[config.mk]
export PLATFORM = asap7
export DESIGN_NAME = pipe_reg_de
export DESIGN_NICKNAME = d
export VERILOG_FILES = /design/src/rtl/pipe_reg_de_pkg.sv /design/src/rtl/pipe_reg_de_res_decode.sv /design/src/rtl/pipe_reg_de.sv
export SDC_FILE = /design/constraint.sdc
export NUM_CORES = 1
export LEC_CHECK = 0
export BUFFER_PORTS_ARGS = -buffer_cell BUFx2_ASAP7_75t_R
export CAP_MARGIN = 40
export CELL_PAD_IN_SITES_DETAIL_PLACEMENT = 1
export CELL_PAD_IN_SITES_GLOBAL_PLACEMENT = 2
export CORE_MARGIN = 1
export CORE_UTILIZATION = 33
export CORNER = BC
export CTS_CLUSTER_DIAMETER = 20
export DETAILED_ROUTE_END_ITERATION = 16
export PLACE_DENSITY = 0.85
export SLEW_MARGIN = 20
export SYNTH_ARGS = -nofsm -noshare
export SYNTH_HDL_FRONTEND = slang
export SYNTH_HIERARCHICAL = 1
export SYNTH_MINIMUM_KEEP_SIZE = 0
export SYNTH_SLANG_ARGS = --single-unit
export TNS_END_PERCENT = 100
[constraint.sdc]
# times in ps, capacitances in fF
create_clock -name clk -period 410 [get_ports clk]
set_input_delay 82 -clock clk [delete_from_list [all_inputs] [get_ports clk]]
set_output_delay 82 -clock clk [all_outputs]
set_load 5 [all_outputs]
[src/rtl/pipe_reg_de_pkg.sv]
`default_nettype none
// ============================================================================
// Module  : pipe_reg_de_pkg
// Brief   : Shared MIPS decode constants for the D/E, E/M and M/W pipeline
//           registers and the hazard unit: result-source encodings,
//           instruction field ranges, opcode/func values, link register.
// Revision: 1.0 - initial release
// ============================================================================
package pipe_reg_de_pkg;

    // Result source of an instruction, as seen by the hazard unit
    typedef enum logic [1:0] {
        RES_NW  = 2'b00,   // writes no register
        RES_ALU = 2'b01,   // result produced by the ALU in E
        RES_DM  = 2'b10,   // result produced by data memory in M
        RES_PC  = 2'b11    // link value (PC+8)
    } res_e;

    // Instruction field ranges
    localparam int c_op_hi   = 31;
    localparam int c_op_lo   = 26;
    localparam int c_rs_hi   = 25;
    localparam int c_rs_lo   = 21;
    localparam int c_rt_hi   = 20;
    localparam int c_rt_lo   = 16;
    localparam int c_rd_hi   = 15;
    localparam int c_rd_lo   = 11;
    localparam int c_func_hi = 5;
    localparam int c_func_lo = 0;

    // Primary opcodes
    localparam logic [5:0] c_op_rtype = 6'h00;
    localparam logic [5:0] c_op_j     = 6'h02;
    localparam logic [5:0] c_op_jal   = 6'h03;
    localparam logic [5:0] c_op_beq   = 6'h04;
    localparam logic [5:0] c_op_ori   = 6'h0D;
    localparam logic [5:0] c_op_xori  = 6'h0E;
    localparam logic [5:0] c_op_lui   = 6'h0F;
    localparam logic [5:0] c_op_lw    = 6'h23;
    localparam logic [5:0] c_op_sw    = 6'h2B;

    // R-type function codes
    localparam logic [5:0] c_func_jr   = 6'h08;
    localparam logic [5:0] c_func_jalr = 6'h09;
    localparam logic [5:0] c_func_movz = 6'h0A;
    localparam logic [5:0] c_func_addu = 6'h21;
    localparam logic [5:0] c_func_subu = 6'h23;

    // Register written by jal
    localparam logic [4:0] c_link_reg_default = 5'd31;

    // Contents of the D/E register
    typedef struct packed {
        logic [31:0] ir;
        logic [31:0] pc8;
        logic [31:0] rs;
        logic [31:0] rt;
        logic [31:0] ext;
        logic [4:0]  a1;
        logic [4:0]  a2;
        logic [4:0]  a3;
        logic [1:0]  res;
        logic        valid;
    } de_regs_t;

    // Bubble / reset image of the D/E register
    function automatic de_regs_t f_bubble(input logic [31:0] nop_ir);
        de_regs_t r;
        r    = '0;
        r.ir = nop_ir;
        return r;
    endfunction

endpackage : pipe_reg_de_pkg
`default_nettype wire

[src/rtl/pipe_reg_de_res_decode.sv]
`default_nettype none
// ============================================================================
// Module  : pipe_reg_de_res_decode
// Brief   : Combinational classifier: instruction word -> result source and
//           destination register, with the zero-destination rule applied.
// Revision: 1.0 - initial release
// ============================================================================
module pipe_reg_de_res_decode
    import pipe_reg_de_pkg::*;
#(
    parameter logic [4:0] LINK_REG = c_link_reg_default
) (
    input  logic [31:0] ir_i,
    output logic [1:0]  res_o,
    output logic [4:0]  a3_o
);

    logic [5:0] w_op;
    logic [5:0] w_func;
    logic [4:0] w_rt;
    logic [4:0] w_rd;
    logic [1:0] w_res;
    logic [4:0] w_a3;
    logic       w_unused_fields;

    assign w_op   = ir_i[c_op_hi:c_op_lo];
    assign w_func = ir_i[c_func_hi:c_func_lo];
    assign w_rt   = ir_i[c_rt_hi:c_rt_lo];
    assign w_rd   = ir_i[c_rd_hi:c_rd_lo];

    // rs and shamt never name a destination
    assign w_unused_fields = ^{ir_i[c_rs_hi:c_rs_lo], ir_i[10:6]};

    // Classify by opcode/func; movz counts as writing since its condition
    // is only resolved later in the pipe
    always_comb begin
        w_res = RES_NW;
        w_a3  = 5'd0;
        case (w_op)
            c_op_rtype: begin
                case (w_func)
                    c_func_addu, c_func_subu, c_func_movz: begin
                        w_res = RES_ALU;
                        w_a3  = w_rd;
                    end
                    c_func_jalr: begin
                        w_res = RES_PC;
                        w_a3  = w_rd;
                    end
                    default: ;
                endcase
            end
            c_op_ori, c_op_xori, c_op_lui: begin
                w_res = RES_ALU;
                w_a3  = w_rt;
            end
            c_op_lw: begin
                w_res = RES_DM;
                w_a3  = w_rt;
            end
            c_op_jal: begin
                w_res = RES_PC;
                w_a3  = LINK_REG;
            end
            default: ;
        endcase
    end

    // A write to $0 is no write at all
    assign res_o = (w_a3 == 5'd0) ? RES_NW : w_res;
    assign a3_o  = w_a3;

endmodule : pipe_reg_de_res_decode
`default_nettype wire

[src/rtl/pipe_reg_de.sv]
`default_nettype none
// ============================================================================
// Module  : pipe_reg_de
// Brief   : Decode-to-Execute pipeline register. Captures D-stage operands,
//           classifies the instruction for the hazard unit, and turns a
//           stall into a bubble in E.
//           Optional macro PIPE_REG_DE_PERF_EN adds a bubble counter output.
// Revision: 1.0 - initial release
// ============================================================================
module pipe_reg_de
    import pipe_reg_de_pkg::*;
#(
    parameter logic [31:0] NOP_IR   = 32'h0000_0000,
    parameter logic [4:0]  LINK_REG = c_link_reg_default
) (
    input  logic        clk,
    input  logic        reset,
    input  logic        stall,
    input  logic [31:0] IR_D,
    input  logic [31:0] PC8_D,
    input  logic [31:0] RS_D,
    input  logic [31:0] RT_D,
    input  logic [31:0] EXT_D,
    output logic [31:0] IR_E,
    output logic [31:0] PC8_E,
    output logic [31:0] RS_E,
    output logic [31:0] RT_E,
    output logic [31:0] EXT_E,
    output logic [4:0]  A1_E,
    output logic [4:0]  A2_E,
    output logic [4:0]  A3_E,
    output logic [1:0]  Res_E,
    output logic        valid_E
`ifdef PIPE_REG_DE_PERF_EN
    ,
    output logic [31:0] bubble_cnt
`endif
);

    localparam de_regs_t c_bubble = f_bubble(NOP_IR);

    de_regs_t   de_d;
    de_regs_t   de_q;
    logic [1:0] w_res;
    logic [4:0] w_a3;

    pipe_reg_de_res_decode #(
        .LINK_REG (LINK_REG)
    ) u_res_decode (
        .ir_i  (IR_D),
        .res_o (w_res),
        .a3_o  (w_a3)
    );

    // Next state: a stall selects the bubble image, otherwise load from D
    always_comb begin
        de_d = c_bubble;
        if (!stall) begin
            de_d.ir    = IR_D;
            de_d.pc8   = PC8_D;
            de_d.rs    = RS_D;
            de_d.rt    = RT_D;
            de_d.ext   = EXT_D;
            de_d.a1    = IR_D[c_rs_hi:c_rs_lo];
            de_d.a2    = IR_D[c_rt_hi:c_rt_lo];
            de_d.a3    = w_a3;
            de_d.res   = w_res;
            de_d.valid = 1'b1;
        end
    end

    // Pipeline register with asynchronous clear to the bubble image
    always_ff @(posedge clk or negedge reset) begin
        if (!reset) begin
            de_q <= c_bubble;
        end else begin
            de_q <= de_d;
        end
    end

    assign IR_E    = de_q.ir;
    assign PC8_E   = de_q.pc8;
    assign RS_E    = de_q.rs;
    assign RT_E    = de_q.rt;
    assign EXT_E   = de_q.ext;
    assign A1_E    = de_q.a1;
    assign A2_E    = de_q.a2;
    assign A3_E    = de_q.a3;
    assign Res_E   = de_q.res;
    assign valid_E = de_q.valid;

`ifdef PIPE_REG_DE_PERF_EN
    logic [31:0] bubble_cnt_q;
    logic [31:0] bubble_cnt_d;

    assign bubble_cnt_d = bubble_cnt_q + 32'd1;

    // Count stalled edges; wraps naturally at 2^32
    always_ff @(posedge clk or negedge reset) begin
        if (!reset) begin
            bubble_cnt_q <= 32'd0;
        end else if (stall) begin
            bubble_cnt_q <= bubble_cnt_d;
        end
    end

    assign bubble_cnt = bubble_cnt_q;
`endif

endmodule : pipe_reg_de
`default_nettype wire

[asap7_excerpts/config.mk]
# Some lines of asap7/config.mk
# A value set with ?= is a default, which the design's own settings replace.
export DONT_USE_CELLS          = *x1p*_ASAP7* *xp*_ASAP7*
export DONT_USE_CELLS          += SDF* ICG*
export PLACE_DENSITY ?= 0.60
export MIN_ROUTING_LAYER       ?= M2
export MIN_CLK_ROUTING_LAYER   ?= M4
export MAX_ROUTING_LAYER       ?= M7
[asap7_excerpts/tech.lef]
# Some lines of asap7/lef/asap7_tech_1x_201209.lef
LAYER M2
  TYPE ROUTING ;
  DIRECTION HORIZONTAL ;
  WIDTH 0.018 ;
  PITCH 0.045 0.036 ;
END M2
LAYER M3
  TYPE ROUTING ;
  DIRECTION VERTICAL ;
  PITCH 0.036 ;
  WIDTH 0.018 ;
END M3
LAYER M4
  TYPE ROUTING ;
  DIRECTION HORIZONTAL ;
  PITCH 0.048 ;
  WIDTH 0.024 ;
END M4
LAYER M5
  TYPE ROUTING ;
  DIRECTION VERTICAL ;
  PITCH 0.048 ;
  WIDTH 0.024 ;
END M5
LAYER M6
  TYPE ROUTING ;
  DIRECTION HORIZONTAL ;
  PITCH 0.064 ;
  WIDTH 0.032 ;
END M6
LAYER M7
  TYPE ROUTING ;
  DIRECTION VERTICAL ;
  PITCH 0.064 ;
  WIDTH 0.032 ;
  TYPE ROUTING ;
  DIRECTION VERTICAL ;
END M7
# Some lines of asap7/lef/asap7sc7p5t_28_R_1x_220121a.lef
SITE asap7sc7p5t
  CLASS CORE ;
  SIZE 0.054 BY 0.270 ;
END asap7sc7p5t
[asap7_excerpts/setRC.tcl]
# Some lines of asap7/setRC.tcl
# Resistance in kohm and capacitance in fF, per um of wire. Final timing uses extracted values instead.
set_layer_rc -layer M2 -resistance 4.62311E-02 -capacitance 1.84542E-01
set_layer_rc -layer M3 -resistance 3.63251E-02 -capacitance 1.53955E-01
set_layer_rc -layer M4 -resistance 2.03083E-02 -capacitance 1.89434E-01
set_layer_rc -layer M5 -resistance 1.93005E-02 -capacitance 1.71593E-01
set_layer_rc -layer M6 -resistance 1.18619E-02 -capacitance 1.76146E-01
set_layer_rc -layer M7 -resistance 1.25311E-02 -capacitance 1.47030E-01
set_wire_rc -signal -resistance 3.23151E-02 -capacitance 1.73323E-01
set_wire_rc -clock -resistance 5.13971E-02 -capacitance 1.44549E-01
[asap7_excerpts/cells.lib]
/* An excerpt, not the whole library; the values are those that the flow read. Cells: for some kinds
   of gate, the type with the most instances after synthesis of the first run. Some cells of the
   worst setup path after layout of the first run are included. Some of that path's arcs have their
   delay table, in full. The other tables are samples, cut to their first index points. Units and
   nominal conditions, the same in each file, are given once. Everything else is left out. */
/* asap7/lib/NLDM/asap7sc7p5t_AO_RVT_FF_nldm_211120.lib.gz */
library (asap7sc7p5t_AO_RVT_FF_nldm_211120) {
  delay_model : table_lookup;
  capacitive_load_unit (1,ff);
  leakage_power_unit : "1pW";
  time_unit : "1ps";
  voltage_unit : "1V";
  nom_temperature : 0;
  nom_voltage : 0.77;
  operating_conditions (PVT_0P77V_0C) {
    process : 1;
    temperature : 0;
    voltage : 0.77;
  }
  cell (AO21x1_ASAP7_75t_R) {
    area : 0.08748;
    leakage_power () {
      value : 82.0151;
    }
    pin (Y) {
      direction : output;
      function : "(A1 * A2) + (B)";
    }
    pin (A1) {
      direction : input;
      capacitance : 0.620008;
    }
    pin (A2) {
      direction : input;
      capacitance : 0.634173;
    }
    pin (B) {
      direction : input;
      capacitance : 0.634463;
    }
  }
}
/* asap7/lib/NLDM/asap7sc7p5t_INVBUF_RVT_FF_nldm_220122.lib.gz */
library (asap7sc7p5t_INVBUF_RVT_FF_nldm_211120) {
  lu_table_template (delay_template_7x7_x1) {
    variable_1 : input_net_transition;
    variable_2 : total_output_net_capacitance;
  }
  cell (BUFx2_ASAP7_75t_R) {
    area : 0.0729;
    pin (Y) {
      direction : output;
      function : "A";
      timing () {
        related_pin : "A";
        timing_sense : positive_unate;
        timing_type : combinational;
        cell_fall (delay_template_7x7_x1) {
          index_1 ("5, 10, 20, 40, 80, 160, 320");
          index_2 ("1.44, 2.88, 5.76, 11.52, 23.04, 46.08, 92.16");
          values ( \
            "13.3951, 15.6055, 19.421, 26.363, 39.8217, 66.6058, 120.096", \
            "15.033, 17.2451, 21.0313, 27.9712, 41.4448, 68.2199, 121.71", \
            "18.1586, 20.3794, 24.1683, 31.066, 44.5322, 71.325, 124.821", \
            "22.9131, 25.2633, 29.1814, 36.1697, 49.6531, 76.4239, 129.922", \
            "29.5341, 32.0679, 36.0939, 43.2757, 56.7233, 83.4518, 136.725", \
            "38.7051, 41.5085, 45.8997, 53.2235, 66.7106, 93.3994, 146.873", \
            "51.8613, 55.0698, 59.9474, 67.7138, 81.4166, 108.192, 161.789" \
          );
        }
      }
    }
    pin (A) {
      direction : input;
      capacitance : 0.577042;
    }
  }
  cell (BUFx6f_ASAP7_75t_R) {
    area : 0.1458;
    leakage_power () {
      value : 260.93;
    }
    pin (Y) {
      direction : output;
      function : "A";
    }
    pin (A) {
      direction : input;
      capacitance : 1.33316;
    }
  }
  cell (INVx1_ASAP7_75t_R) {
    area : 0.04374;
    leakage_power () {
      value : 32.6162;
    }
    pin (Y) {
      direction : output;
      function : "!A";
    }
    pin (A) {
      direction : input;
      capacitance : 0.683716;
    }
  }
  cell (INVx4_ASAP7_75t_R) {
    area : 0.08748;
    pin (Y) {
      direction : output;
      function : "!A";
      timing () {
        related_pin : "A";
        timing_sense : negative_unate;
        timing_type : combinational;
        cell_rise (delay_template_7x7_x1) {
          index_1 ("5, 10, 20, 40, 80, 160, 320");
          index_2 ("2.88, 5.76, 11.52, 23.04, 46.08, 92.16, 184.32");
          values ( \
            "4.96715, 6.92982, 10.8259, 18.5034, 33.8293, 64.4853, 125.813", \
            "6.37304, 8.66203, 12.5825, 20.2706, 35.6585, 66.3182, 127.541", \
            "8.36715, 11.3592, 15.9754, 23.7326, 39.1023, 69.7476, 131.038", \
            "11.0882, 15.041, 21.2557, 30.6438, 46.227, 76.6859, 138.175", \
            "14.8616, 20.26, 28.5078, 41.0482, 59.808, 90.3756, 151.454", \
            "20.4777, 27.5281, 38.6794, 55.2706, 80.6182, 118.057, 180.04", \
            "28.8855, 38.342, 52.9133, 75.3849, 109.397, 159.118, 234.231" \
          );
        }
      }
    }
    pin (A) {
      direction : input;
      capacitance : 2.5933;
    }
  }
}
/* asap7/lib/NLDM/asap7sc7p5t_SIMPLE_RVT_FF_nldm_211120.lib.gz */
library (asap7sc7p5t_SIMPLE_RVT_FF_nldm_250407) {
  lu_table_template (delay_template_7x7) {
    variable_1 : input_net_transition;
    variable_2 : total_output_net_capacitance;
  }
  power_lut_template (power_template_7x7) {
    variable_1 : input_transition_time;
    variable_2 : total_output_net_capacitance;
  }
  cell (AND2x2_ASAP7_75t_R) {
    area : 0.08748;
    cell_leakage_power : 91.3895;
    leakage_power () {
      value : 91.3895;
    }
    pin (Y) {
      direction : output;
      function : "(A * B)";
      timing () {
        related_pin : "A";
        timing_sense : positive_unate;
        timing_type : combinational;
        cell_rise (delay_template_7x7) {
          index_1 ("5, 10, 20, 40, 80, 160, 320");
          index_2 ("1.44, 2.88, 5.76, 11.52, 23.04, 46.08, 92.16");
          values ( \
            "14.6598, 17.17, 21.5001, 29.4075, 44.7369, 75.1888, 135.979", \
            "15.6383, 18.1461, 22.4705, 30.3905, 45.7243, 76.1816, 136.974", \
            "17.3846, 19.9057, 24.2429, 32.1739, 47.51, 77.9639, 138.773", \
            "19.8962, 22.4671, 26.8813, 34.9042, 50.2666, 80.7151, 141.524", \
            "23.2849, 25.939, 30.4172, 38.4643, 53.8928, 84.4278, 145.21", \
            "27.1954, 30.0272, 34.6335, 42.7842, 58.2199, 88.7112, 149.591", \
            "30.6448, 33.8535, 38.8418, 47.1981, 62.8445, 93.355, 154.276" \
          );
        }
      }
      internal_power () {
        related_pin : "B";
        rise_power (power_template_7x7) {
          index_1 ("5, 10, 20");
          index_2 ("1.44, 2.88");
          values ( \
            "0.577474, 0.596758", \
            "0.568742, 0.585598", \
            "0.557753, 0.568179" \
          );
        }
      }
    }
    pin (A) {
      direction : input;
      capacitance : 0.565527;
    }
    pin (B) {
      direction : input;
      capacitance : 0.577011;
    }
  }
}
/* asap7/lib/NLDM/asap7sc7p5t_SEQ_RVT_FF_nldm_220123.lib */
library (asap7sc7p5t_SEQ_RVT_FF_nldm_220123) {
  power_lut_template (passive_power_template_7x1) {
    variable_1 : input_transition_time;
  }
  cell (DFFASRHQNx1_ASAP7_75t_R) {
    area : 0.37908;
    leakage_power () {
      value : 190.671;
    }
    pin (QN) {
      direction : output;
      function : "IQN";
    }
    pin (CLK) {
      direction : input;
      capacitance : 0.503152;
      internal_power () {
        when : "(!D * !RESETN * !SETN * !QN)";
        rise_power (passive_power_template_7x1) {
          index_1 ("5, 10, 20");
          values ( \
            "0.3345, 0.32966, 0.324972" \
          );
        }
      }
    }
    pin (D) {
      direction : input;
      capacitance : 0.623429;
    }
    pin (RESETN) {
      direction : input;
      capacitance : 0.802909;
    }
    pin (SETN) {
      direction : input;
      capacitance : 1.16446;
    }
    ff (IQN,IQNN) {
      clear : "!SETN";
      clocked_on : "CLK";
      next_state : "!D";
      preset : "!RESETN";
    }
  }
}
### Yosys cells after proc, flatten, opt, wreduce, memory -nomap -nowiden

Cells that the tools add are included.

| cells by class | value |
|---|---|
| eq/ne operators | 9 |
| mux-type cells | 6 |
| reduce and logical (&&, ||, !) cells | 6 |

Operator list:

| kind | number |
|---|---|
| 178-bit 2-to-1 mux | 1 |
| 6-bit by 4-bit equality test with 1-bit output, second input constant | 5 |
| 6-bit equality test, second input constant | 3 |
| 5-bit one-hot mux with 3 select lines | 1 |
| 2-bit one-hot mux with 4 select lines | 1 |
| 4-bit OR reduction | 2 |
| 6-bit by 2-bit equality test with 1-bit output, second input constant | 1 |
| 6-bit zero test | 1 |
| 3-bit OR reduction | 2 |
| 5-bit zero test | 1 |
| 5-bit 2-to-1 mux | 1 |
| 2-bit one-hot mux with 2 select lines | 1 |
| 2-bit 2-to-1 mux | 1 |

| storage, ports and cells | value |
|---|---|
| bits in registers | 178 |
| input port bits | 163 |
| output and inout port bits | 178 |

### Longest topological paths before layout

Gate-level depths: netlist of the first run.

| logic depth | value |
|---|---|
| depth in word-level cells | 7 |
| depth in mapped cells | 6 |
| mapped depth without buffers | 6 |

### Modules after synthesis

The synthesis of the first run kept the hierarchy.

Modules (own cells, without submodules):

| module | instances | cells each | area an instance (um^2) |
|---|---|---|---|
| pipe_reg_de | 1 | 533 | 89.609 |
| pipe_reg_de_res_decode | 1 | 54 | 5.365 |

### Worst setup path before layout of the first run

No wires, ideal clock.

| timing | value |
|---|---|
| path kind | input to register |
| start | in IR_D[28] |
| end | reg de_q, in the netlist Res_E[0] |
| setup time | 14.6 ps |
| data arrival time | 203.9 ps |
| data required time | 395.4 ps |
| setup slack | 191.4 ps |
| stages on the path | 6 |
| buffers on the path | 0 |
| cell sequence | NOR2x1 AND4x2 AO211x2 OR4x1 OA211x2 AND2x2 |

RTL lines:

| element | RTL line | RTL |
|---|---|---|
| start: declaration | pipe_reg_de.sv:19 | `input logic [31:0] IR_D,` |
| end signal: assignment | pipe_reg_de.sv:75 | `de_q <= c_bubble;` |
| end: declaration | pipe_reg_de.sv:43 | `de_regs_t de_q;` |

### The excerpt's cells in the synthesized netlist of the first run

Instances and area:

| cell type | number | area of all instances (um^2) |
|---|---|---|
| INVx1 | 173 | 7.567 |
| DFFASRHQNx1 | 168 | 63.685 |
| AND2x2 | 160 | 13.997 |
| BUFx6f | 13 | 1.895 |
| BUFx2 | 13 | 0.948 |
| AO21x1 | 10 | 0.875 |
| INVx4 | 1 | 0.087 |
| types not in the excerpt (18) | 49 | 5.919 |
| all cells | 587 | 94.974 |

### Worst setup path after layout of the first run, arc by arc

Extracted parasitics: loads include the wires, and delays are computed at the effective capacitance, not at the whole load.

| start of the path | value |
|---|---|
| path kind | input to register |
| input arrival | 82.0 ps |

Arc by arc:

| cell type | timing arc | edges | input wire delay (ps) | input slew (ps) | output load (fF) | arc delay (ps) | arrival at the output (ps) |
|---|---|---|---|---|---|---|---|
| BUFx2 | A->Y | fall->fall | 0.0 | 0.1 | 2.63 | 13.5 | 95.5 |
| INVx4 | A->Y | fall->rise | 0.2 | 10.0 | 74.94 | 22.2 | 118.0 |
| BUFx3 | A->Y | rise->rise | 72.8 | 245.2 | 19.89 | 50.5 | 241.3 |
| AND2x2 | A->Y | rise->rise | 2.9 | 48.8 | 0.91 | 19.7 | 263.9 |

| end of the path | value |
|---|---|
| data arrival time | 264.0 ps |
| data required time | 453.0 ps |
| setup slack | 189.1 ps |

==> flow_metrics.env, run 1 <==
export IMPL_rsz0062_at_grt="false"
export IMPL_die_x_um=19.0
export IMPL_status="finished clean"
export IMPL_cellPowerDensity_mw_per_mm2=9200
export IMPL_yosys_area_share_xor_xnor=0.00169
export IMPL_power_mw=1.22
export IMPL_root_buffer="BUFx4"
export IMPL_antenna_cells=0
export IMPL_fin_crit_sh=0.539
export IMPL_cp_start_kind="primary input"
export IMPL_ioPinCount=341
export IMPL_drt_iter0_drc=116
export IMPL_dieArea_um2=360
export IMPL_postCtsSetupBuffers=0
export IMPL_cts_hold_fix_buffers=0
export IMPL_switching_share=0.306
export IMPL_gr_total_overflow=0
export IMPL_synth_comb_area_leader="simple AND/OR/NAND/NOR gates"
export IMPL_slew_viol_final=0
export IMPL_gp_congestion=0.541
export IMPL_path_clk_slew_ps=12
export IMPL_synth_common_cells="173 x INVx1, 168 x DFFASRHQNx1, 160 x AND2x2"
export IMPL_antenna_left=0
export IMPL_seq_power_share=0.383
export IMPL_async_flop_share=1.00
export IMPL_avgSynthCellArea_um2=0.162
export IMPL_grt_max_degree=102
export IMPL_rows=62
export IMPL_finalSetupViolCount=0
export IMPL_area_growth_pct=40.1
export IMPL_globalRouteTotalUtil=0.0808
export IMPL_startpoint="stall"
export IMPL_cts_tree="built"
export IMPL_path_class="primary input to flip-flop"
export IMPL_synth_seq_area_share=0.671
export IMPL_cts_buffers=17
export IMPL_hold_viol=0
export IMPL_via_per_inst=5.31
export IMPL_synth_fa_ha_area_frac=0
export IMPL_nets=1253
export IMPL_netlist_area_um2=95.0
export IMPL_drt_wl_total_mm=2.39
export IMPL_drt_m2_wl_um=888
export IMPL_cts_buffer_depth=2
export IMPL_io_buffers=340
export IMPL_drcViolationCount=0
export IMPL_setup_ws_ps=189
export IMPL_p_int_mw=0.849
export IMPL_vias=6499
export IMPL_synthSimpleGateAreaFrac=0.184
export IMPL_p_clk_frac=0.425
export IMPL_cap_violations=0
export IMPL_drive_gt1_frac=0.511
export IMPL_synth_most_common_cell="INVx1"
export IMPL_grt_first_pass_wirelength_mm=3.57
export IMPL_p_sw_mw=0.375
export IMPL_period_needed_ps=221
export IMPL_crit_fanout=101
export IMPL_synth_top_area_share=0.671
export IMPL_register_area_um2=63.7
export IMPL_max_slew_margin=0.234
export IMPL_whs_ps=11.3
export IMPL_worst_pin_slew_ps=245
export IMPL_core_area_um2=283
export IMPL_synthCells=587
export IMPL_tns_ps=0
export IMPL_hpwl_mm=1.91
export IMPL_wire_per_inst_um=1.95
export IMPL_synth_seq_cells=168
export IMPL_synth_ff_type="DFFASRHQNx1"
export IMPL_first_pass_iters=2
export IMPL_ys_warn_count=33
export IMPL_synth_compound_area_share=0.0289
export IMPL_max_freq_mhz=4530
export IMPL_synth_area_top_cells="DFFASRHQNx1 67%, AND2x2 15%, INVx1 8.0%, BUFx6f 2.0%, AND2x4 1.7%"
export IMPL_leakage_nw=61.8
export IMPL_start_util=0.336
export IMPL_cts_resized=0
export IMPL_grt_pass1_vias=6392
export IMPL_yosysUniqueCellTypes=25
export IMPL_end_kind="flip-flop"
export IMPL_placed_area_um2=128
export IMPL_dr_wl_m3_um=943
export IMPL_combPwrFrac=0.193
export IMPL_multi_input_area_um2=20.4
export IMPL_yosysTopAreaCell="DFFASRHQNx1"
export IMPL_top_layer="M5"
export IMPL_detailedPlace_worstSlack_ps=168
export IMPL_stdcell_area_um2=133
export IMPL_h_tree_depth=4
export IMPL_holdCritPathClass="primary input to asynchronous set/reset pin"
export IMPL_arrival_ps=264
export IMPL_cp_required_ps=453
export IMPL_ir_worst_vdd_v=0.00313
export IMPL_nFillCells=1969
export IMPL_numClockSinks=168
export IMPL_wl_m4_um=335
export IMPL_dieHeight_um=19.0
-- cells by family (layout without fill, tap and decap cells) --
kind of cell,Yosys count,after routing
xor+xnor,1,1
flops,168,168
compound gates,24,24
buf+inv,202,548
simple gates,191,191
other cells,1,168
-- area by class of cell --
cell class / count / area share
Tap cell: 124 / 0.0272
Timing Repair Buffer: 345 / 0.192
Sequential cell: 168 / 0.479
Tie cell: 168 / 0.0552
Clock inverter: 6 / 0.00373
Inverter: 174 / 0.0575
Clock buffer: 23 / 0.0318
Multi-Input combinational cell: 216 / 0.153
-- power groups by stage --
stage	sequential, mW	clock, mW	combinational (mW)
2_1_floorplan	0.477	0	0.145
3_3_place_gp	0.478	0	0.234
3_5_place_dp	0.478	0	0.236
4_1_cts	0.469	0.529	0.237
5_1_grt	0.469	0.544	0.247
6_report	0.469	0.520	0.236
-- path summary, 6_finish.rpt --
kind	endpoint	slack (ps)	cells after the start
min	PC8_E[12]$_DFF_PN0_	11	1
min in group clk	EXT_E[21]$_DFF_PN0_	28	2
max	IR_E[10]$_DFF_PN0_	189	4
max in group asynchronous	IR_E[0]$_DFF_PN0_	284	3
-- layer usage --
metal | vias to the layer above | GRT usage
M2 | 3329 | 0.167
M7 | - | 0
M3 | 532 | 0.135
M6 | 0 | 0
M4 | 179 | 0.0547
M1 | 2459 | -
M5 | 0 | 0.0502
-- sequential cells by signal (all words and copies together) (netlist names) --
register,cells
IR_E,24
valid_E,1
PC8_E,32
A2_E,4
RS_E,32
A3_E,5
A1_E,4
RT_E,32
EXT_E,32
Res_E,2
-- placed cells by master (no fill, tap or decap), drive strengths merged --
cell and n:
AND3 6, OA21 4, AO211 2, DFFASRHQN 168
AND4 5, OR2 3, OR4 2, XOR2 1
AND2 171, TIEHI 168, BUF 368, AO21 10
NOR2 4, OA211 4, OA22 1, INV 180
AO32 1, AO22 2
-- worst max-delay path, stage by stage --
cell	delay (ps)
BUFx2	14
INVx4	22
BUFx3	51
AND2x2	20
-- stage by stage --
| stage | util | instances |
|---|---|---|
| 2_1_floorplan | - | 754 |
| 3_3_place_gp | 0.452 | 1194 |
| 3_5_place_dp | 0.453 | 1195 |
| 4_1_cts | 0.470 | 1224 |
| 5_1_grt | 0.470 | 1224 |
| 6_report | 0.470 | 1224 |
No activity file was read; power rests on OpenSTA's default activity.
==> inputs of run 2 (changes only) <==
Settings changed: CORE_UTILIZATION 33 to 30, PLACE_DENSITY 0.85 to 0.78.
Clock period 410 ps to 210 ps, I/O delays scaled along.
==> run 2 against run 1 <==
Net effect: worst setup slack got worse by 160 ps; design area rose by 18%; combinational power rose to 2.5 times the previous value; sequential share of layout area is 7.4 points lower; sequential power is 95% higher; final cell count is 27% higher; clock-buffer cell count is 1 lower; clock power grew 110%; die area grew 8.9%; via count grew 24%; utilization grew 3.4 points.
==> flow_metrics.env, run 2 (synthesis gave the netlist of run 1 again) <==
export IMPL_io_buffers=340
export IMPL_drcViolationCount=0
export IMPL_ir_worst_vdd_v=0.00569
export IMPL_cp_start_kind="flip-flop"
export IMPL_grt_util_m2=0.187
export IMPL_dp_cells=1213
export IMPL_ioPinCount=341
export IMPL_finalSetupViolCount=0
export IMPL_grt_busiest_layer="M2"
export IMPL_cts_resized=0
export IMPL_grt_first_pass_wirelength_mm=4.30
export IMPL_max_freq_mhz=5590
export IMPL_m4_usage=0.0518
export IMPL_h_tree_depth=4
export IMPL_instances_no_fill=1551
export IMPL_dieArea_um2=392
export IMPL_cts_buffers=17
export IMPL_area_growth_pct=65.5
export IMPL_root_buffer="BUFx4"
export IMPL_postCtsSetupBuffers=0
export IMPL_cp_required_ps=168
export IMPL_vias=8052
export IMPL_drt_iter0_drc=104
export IMPL_rows=65
export IMPL_drive_gt1_frac=0.621
export IMPL_m3_usage=0.173
export IMPL_wire_per_inst_um=1.90
export IMPL_path_cells="INVx1 > BUFx2"
export IMPL_holdPathStages=3
export IMPL_stdcell_area_um2=157
export IMPL_cap_violations=0
export IMPL_slowest_delay_ps=40
export IMPL_slew_viol_final=0
export IMPL_hold_viol=0
export IMPL_layout_commonest_cell="BUFx2"
export IMPL_hold_start="IR_D[2]"
export IMPL_holdCritPathClass="primary input to flip-flop"
export IMPL_cellPowerDensity_mw_per_mm2=16700
export IMPL_die_x_um=19.8
export IMPL_antenna_cells=0
export IMPL_path_clk_slew_ps=15
export IMPL_cts_tree="built"
export IMPL_startpoint="A2_E[1]$_DFF_PN0_"
export IMPL_arrival_ps=137
export IMPL_globalRouteTotalUtil=0.0893
export IMPL_gr_total_overflow=0
export IMPL_first_pass_iters=4
export IMPL_tns_ps=0
export IMPL_numClockSinks=168
export IMPL_cts_buffer_depth=2
export IMPL_worst_pin_slew_ps=74.9
export IMPL_gp_congestion=0.545
export IMPL_cpMaxStageDelayCell="DFFASRHQNx1"
export IMPL_leakage_nw=76.6
export IMPL_register_area_um2=63.7
export IMPL_cts_hold_fix_buffers=250
export IMPL_fin_crit_sh=0.852
export IMPL_via_per_inst=5.19
export IMPL_max_slew_margin=0.766
export IMPL_period_needed_ps=179
export IMPL_dieHeight_um=19.8
export IMPL_start_util=0.305
export IMPL_nets=1571
export IMPL_multi_input_area_um2=20.4
export IMPL_hpwl_mm=2.01
export IMPL_nFillCells=2251
export IMPL_crit_fanout=2
export IMPL_min_to="IR_E[2]$_DFF_PN0_"
export IMPL_drt_wl_total_mm=2.95
export IMPL_rsz0062_at_grt="false"
export IMPL_status="finished clean"
export IMPL_grt_max_degree=34
export IMPL_antenna_left=0
export IMPL_end_kind="output port"
export IMPL_placed_area_um2=130
export IMPL_grt_pass1_vias=7952
export IMPL_path_class="flip-flop to output port"
export IMPL_core_area_um2=312
export IMPL_final_cell_mix="645 x BUFx2, 173 x INVx1, 168 x DFFASRHQNx1, 168 x TIEHIx1, 160 x AND2x2"
[run 2: cell count changes in the layout (fill, tap and decap cells not counted), moves of 2 or more]
cell / previous run / this run
INVx4: 1 / 3
INVx5: 2 / 7
INVx3: 4 / 1
BUFx2: 342 / 645
BUFx6f: 2 / 6
BUFx3: 3 / 12
[run 2: worst max-delay path by stage]
stage                         end  slack [ps]
2_1_floorplan  Res_E[0]$_DFF_PN0_          31
3_3_place_gp   Res_E[0]$_DFF_PN0_          10
3_5_place_dp   Res_E[0]$_DFF_PN0_           9
4_1_cts                   A2_E[2]          27
5_1_grt                   A2_E[1]          22
6_report                  A2_E[1]          31
[run 2: cell type report]
| type | count | area share |
|---|---|---|
| well taps | 130 | 0.0241 |
| inverters | 174 | 0.0487 |
| tie cells | 168 | 0.0467 |
| multi-input cells | 216 | 0.130 |
| flip-flops and latches | 168 | 0.405 |
| repair buffers | 663 | 0.311 |
| clock inverters | 10 | 0.00612 |
| clock buffers | 22 | 0.0281 |
[run 2: routing by layer]
| layer | vias to the layer above | part of all wire | routed length, um |
|---|---|---|---|
| M1 | 3098 | - | - |
| M2 | 4240 | 0.35 | 1050 |
| M3 | 554 | 0.46 | 1370 |
| M4 | 160 | 0.13 | 383 |
| M5 | 0 | 0.053 | 157 |
| M6 | 0 | 0 | 0 |
| M7 | - | 0 | 0 |
[run 2: where the power goes]
part / switching (mW) / internal [mW] / leakage (nW) / total, mW
clock: 0.494 / 0.620 / 4.95 / 1.11
sequential: 0.0189 / 0.896 / 18.5 / 0.915
combinational: 0.312 / 0.287 / 53.2 / 0.599
[run 2: per-stage QoR]
step	util	power (mW)	setup WS (ps)	hold WS, ps
2_1_floorplan	-	1.21	31.4	25.1
3_3_place_gp	0.415	1.40	10.1	54.0
3_5_place_dp	0.415	1.40	8.69	52.0
4_1_cts	0.491	2.62	26.6	-10.3
5_1_grt	0.504	2.71	21.8	0.0784
6_report	0.504	2.63	31.1	2.97
[run 2: critical path, delay by kind of cell (launching register included)]
family   cells  cell delay (ps)
flops        1               40
buf+inv      2               32
==> inputs of run 3 (changes only) <==
Settings changed: GPL_TIMING_DRIVEN set to 1, PLACE_DENSITY 0.78 to 0.84.
==> run 3 against run 2 <==
Net effect: sequential share of layout area grew 0.40 points; critical path type unchanged; critical endpoint is now EXT_E[28]; sequential power is essentially flat; die area is the same; global-route usage grew 0.20 points; largest cell class unchanged; critical path depth is the same; clock power shrank 8%.
==> flow_metrics.env, run 3 (synthesis gave the netlist of run 1 again) <==
export IMPL_status="finished clean"
export IMPL_combPwrFrac=0.235
export IMPL_grt_first_pass_wirelength_mm=4.39
export IMPL_grt_max_degree=44
export IMPL_io_buffers=340
export IMPL_cts_buffers=17
export IMPL_end_kind="output port"
export IMPL_fin_util=0.499
export IMPL_antenna_cells=0
export IMPL_p_clk_frac=0.403
export IMPL_whs_ps=3.17
export IMPL_holdCritPathClass="primary input to flip-flop"
export IMPL_globalRouteTotalUtil=0.0912
export IMPL_root_buffer="BUFx4"
export IMPL_fin_crit_sh=0.865
export IMPL_start_util=0.305
export IMPL_switching_share=0.318
export IMPL_cts_resized=0
export IMPL_dieHeight_um=19.8
export IMPL_cts_hold_fix_buffers=249
export IMPL_numClockSinks=168
export IMPL_via_per_inst=5.24
export IMPL_path_class="flip-flop to output port"
export IMPL_max_slew_margin=0.780
export IMPL_drcViolationCount=0
export IMPL_ioPinCount=341
export IMPL_die_x_um=19.8
export IMPL_rsz0062_at_grt="false"
export IMPL_rows=65
export IMPL_power_mw=2.53
export IMPL_grt_pass1_vias=8077
export IMPL_seq_power_share=0.362
export IMPL_core_area_um2=312
export IMPL_cap_violations=0
export IMPL_gp_congestion=0.578
export IMPL_first_pass_iters=5
export IMPL_worst_pin_slew_ps=70.4
export IMPL_crit_fanout=1
export IMPL_nets=1558
export IMPL_ir_worst_vdd_v=0.00601
export IMPL_dieArea_um2=392
export IMPL_layout_commonest_cell="BUFx2"
export IMPL_cp_start_kind="flip-flop"
export IMPL_finalSetupViolCount=0
export IMPL_arrival_ps=140
export IMPL_slew_viol_final=0
export IMPL_max_freq_mhz=5500
export IMPL_gr_total_overflow=0
export IMPL_placed_area_um2=129
export IMPL_p_sw_mw=0.806
export IMPL_drive_gt1_frac=0.618
export IMPL_cts_buffer_depth=2
export IMPL_vias=8051
export IMPL_wire_per_inst_um=1.98
export IMPL_area_growth_pct=63.9
export IMPL_h_tree_depth=4
export IMPL_tns_ps=0
export IMPL_startpoint="EXT_E[28]$_DFF_PN0_"
export IMPL_path_clk_slew_ps=14
export IMPL_antenna_left=0
export IMPL_hpwl_mm=2.01
export IMPL_leakage_nw=75.3
export IMPL_hold_viol=0
export IMPL_p_int_mw=1.73
export IMPL_drt_iter0_drc=143
export IMPL_postCtsSetupBuffers=0
export IMPL_stdcell_area_um2=156
export IMPL_nFillCells=2246
export IMPL_crit_path_end="EXT_E[28]"
export IMPL_cts_tree="built"
export IMPL_period_needed_ps=182
export IMPL_final_cell_mix="635 x BUFx2, 173 x INVx1, 168 x DFFASRHQNx1, 168 x TIEHIx1, 160 x AND2x2"
export IMPL_drt_wl_total_mm=3.05
export IMPL_cellPowerDensity_mw_per_mm2=16300
export IMPL_cp_required_ps=168
run 3: cell count changes in the layout (fill, tap and decap cells not counted):
cell    previous run  this run
INVx3              1         4
BUFx8              2         3
INVx5              7         3
INVx4              3         4
BUFx12             3         0
BUFx3             12        10
BUFx2            645       635
run 3: cell type report:
class	instances	area [um2]	share of cell area
clock buffers	21	3.97	0.0255
clock inverters	10	0.860	0.00553
inverters	174	7.65	0.0492
multi-input cells	216	20.4	0.131
flip-flops and latches	168	63.7	0.409
well taps	130	3.79	0.0244
tie cells	168	7.35	0.0472
repair buffers	650	48.0	0.308
run 3: worst min path at each step:
stage | cells past startpoint | slack, ps | to | start
2_1_floorplan | 0 | 25 | A1_E[0]$_DFF_PN0_ | reset
3_3_place_gp | 1 | 54 | EXT_E[23]$_DFF_PN0_ | reset
3_5_place_dp | 1 | 53 | EXT_E[23]$_DFF_PN0_ | reset
4_1_cts | 2 | -11 | RT_E[12]$_DFF_PN0_ | RT_D[12]
5_1_grt | 3 | 0.009 | RT_E[3]$_DFF_PN0_ | RT_D[3]
6_report | 3 | 3 | RT_E[12]$_DFF_PN0_ | RT_D[12]
run 3: worst max-delay path, stage by stage, from the launching register on:
cell and delay, ps:
DFFASRHQNx1 44, INVx1 10, BUFx2 21
run 3: layer usage:
| layer | vias up | wire [um] | GRT usage |
|---|---|---|---|
| M1 | 3071 | - | - |
| M2 | 4213 | 986 | 0.175 |
| M3 | 611 | 1520 | 0.191 |
| M4 | 156 | 394 | 0.0533 |
| M5 | 0 | 149 | 0.0281 |
| M6 | 0 | 0 | 0 |
| M7 | - | 0 | 0 |
run 3: metrics by stage:
stage                     cells  setup WS, ps
after CTS                  1491          27.6
after global placement     1211          9.53
after global routing       1537          21.7
after detailed placement   1211          8.59
final                      1537          28.3
after floorplan             754          31.4
run 3: power by group through the flow:
stage          Sequential, mW  Combinational (mW)  Clock [mW]
3_5_place_dp            0.934               0.466           0
5_1_grt                 0.918               0.621        1.07
3_3_place_gp            0.932               0.464           0
2_1_floorplan           0.931               0.282           0
6_report                0.916               0.596        1.02
4_1_cts                 0.915               0.571        1.04
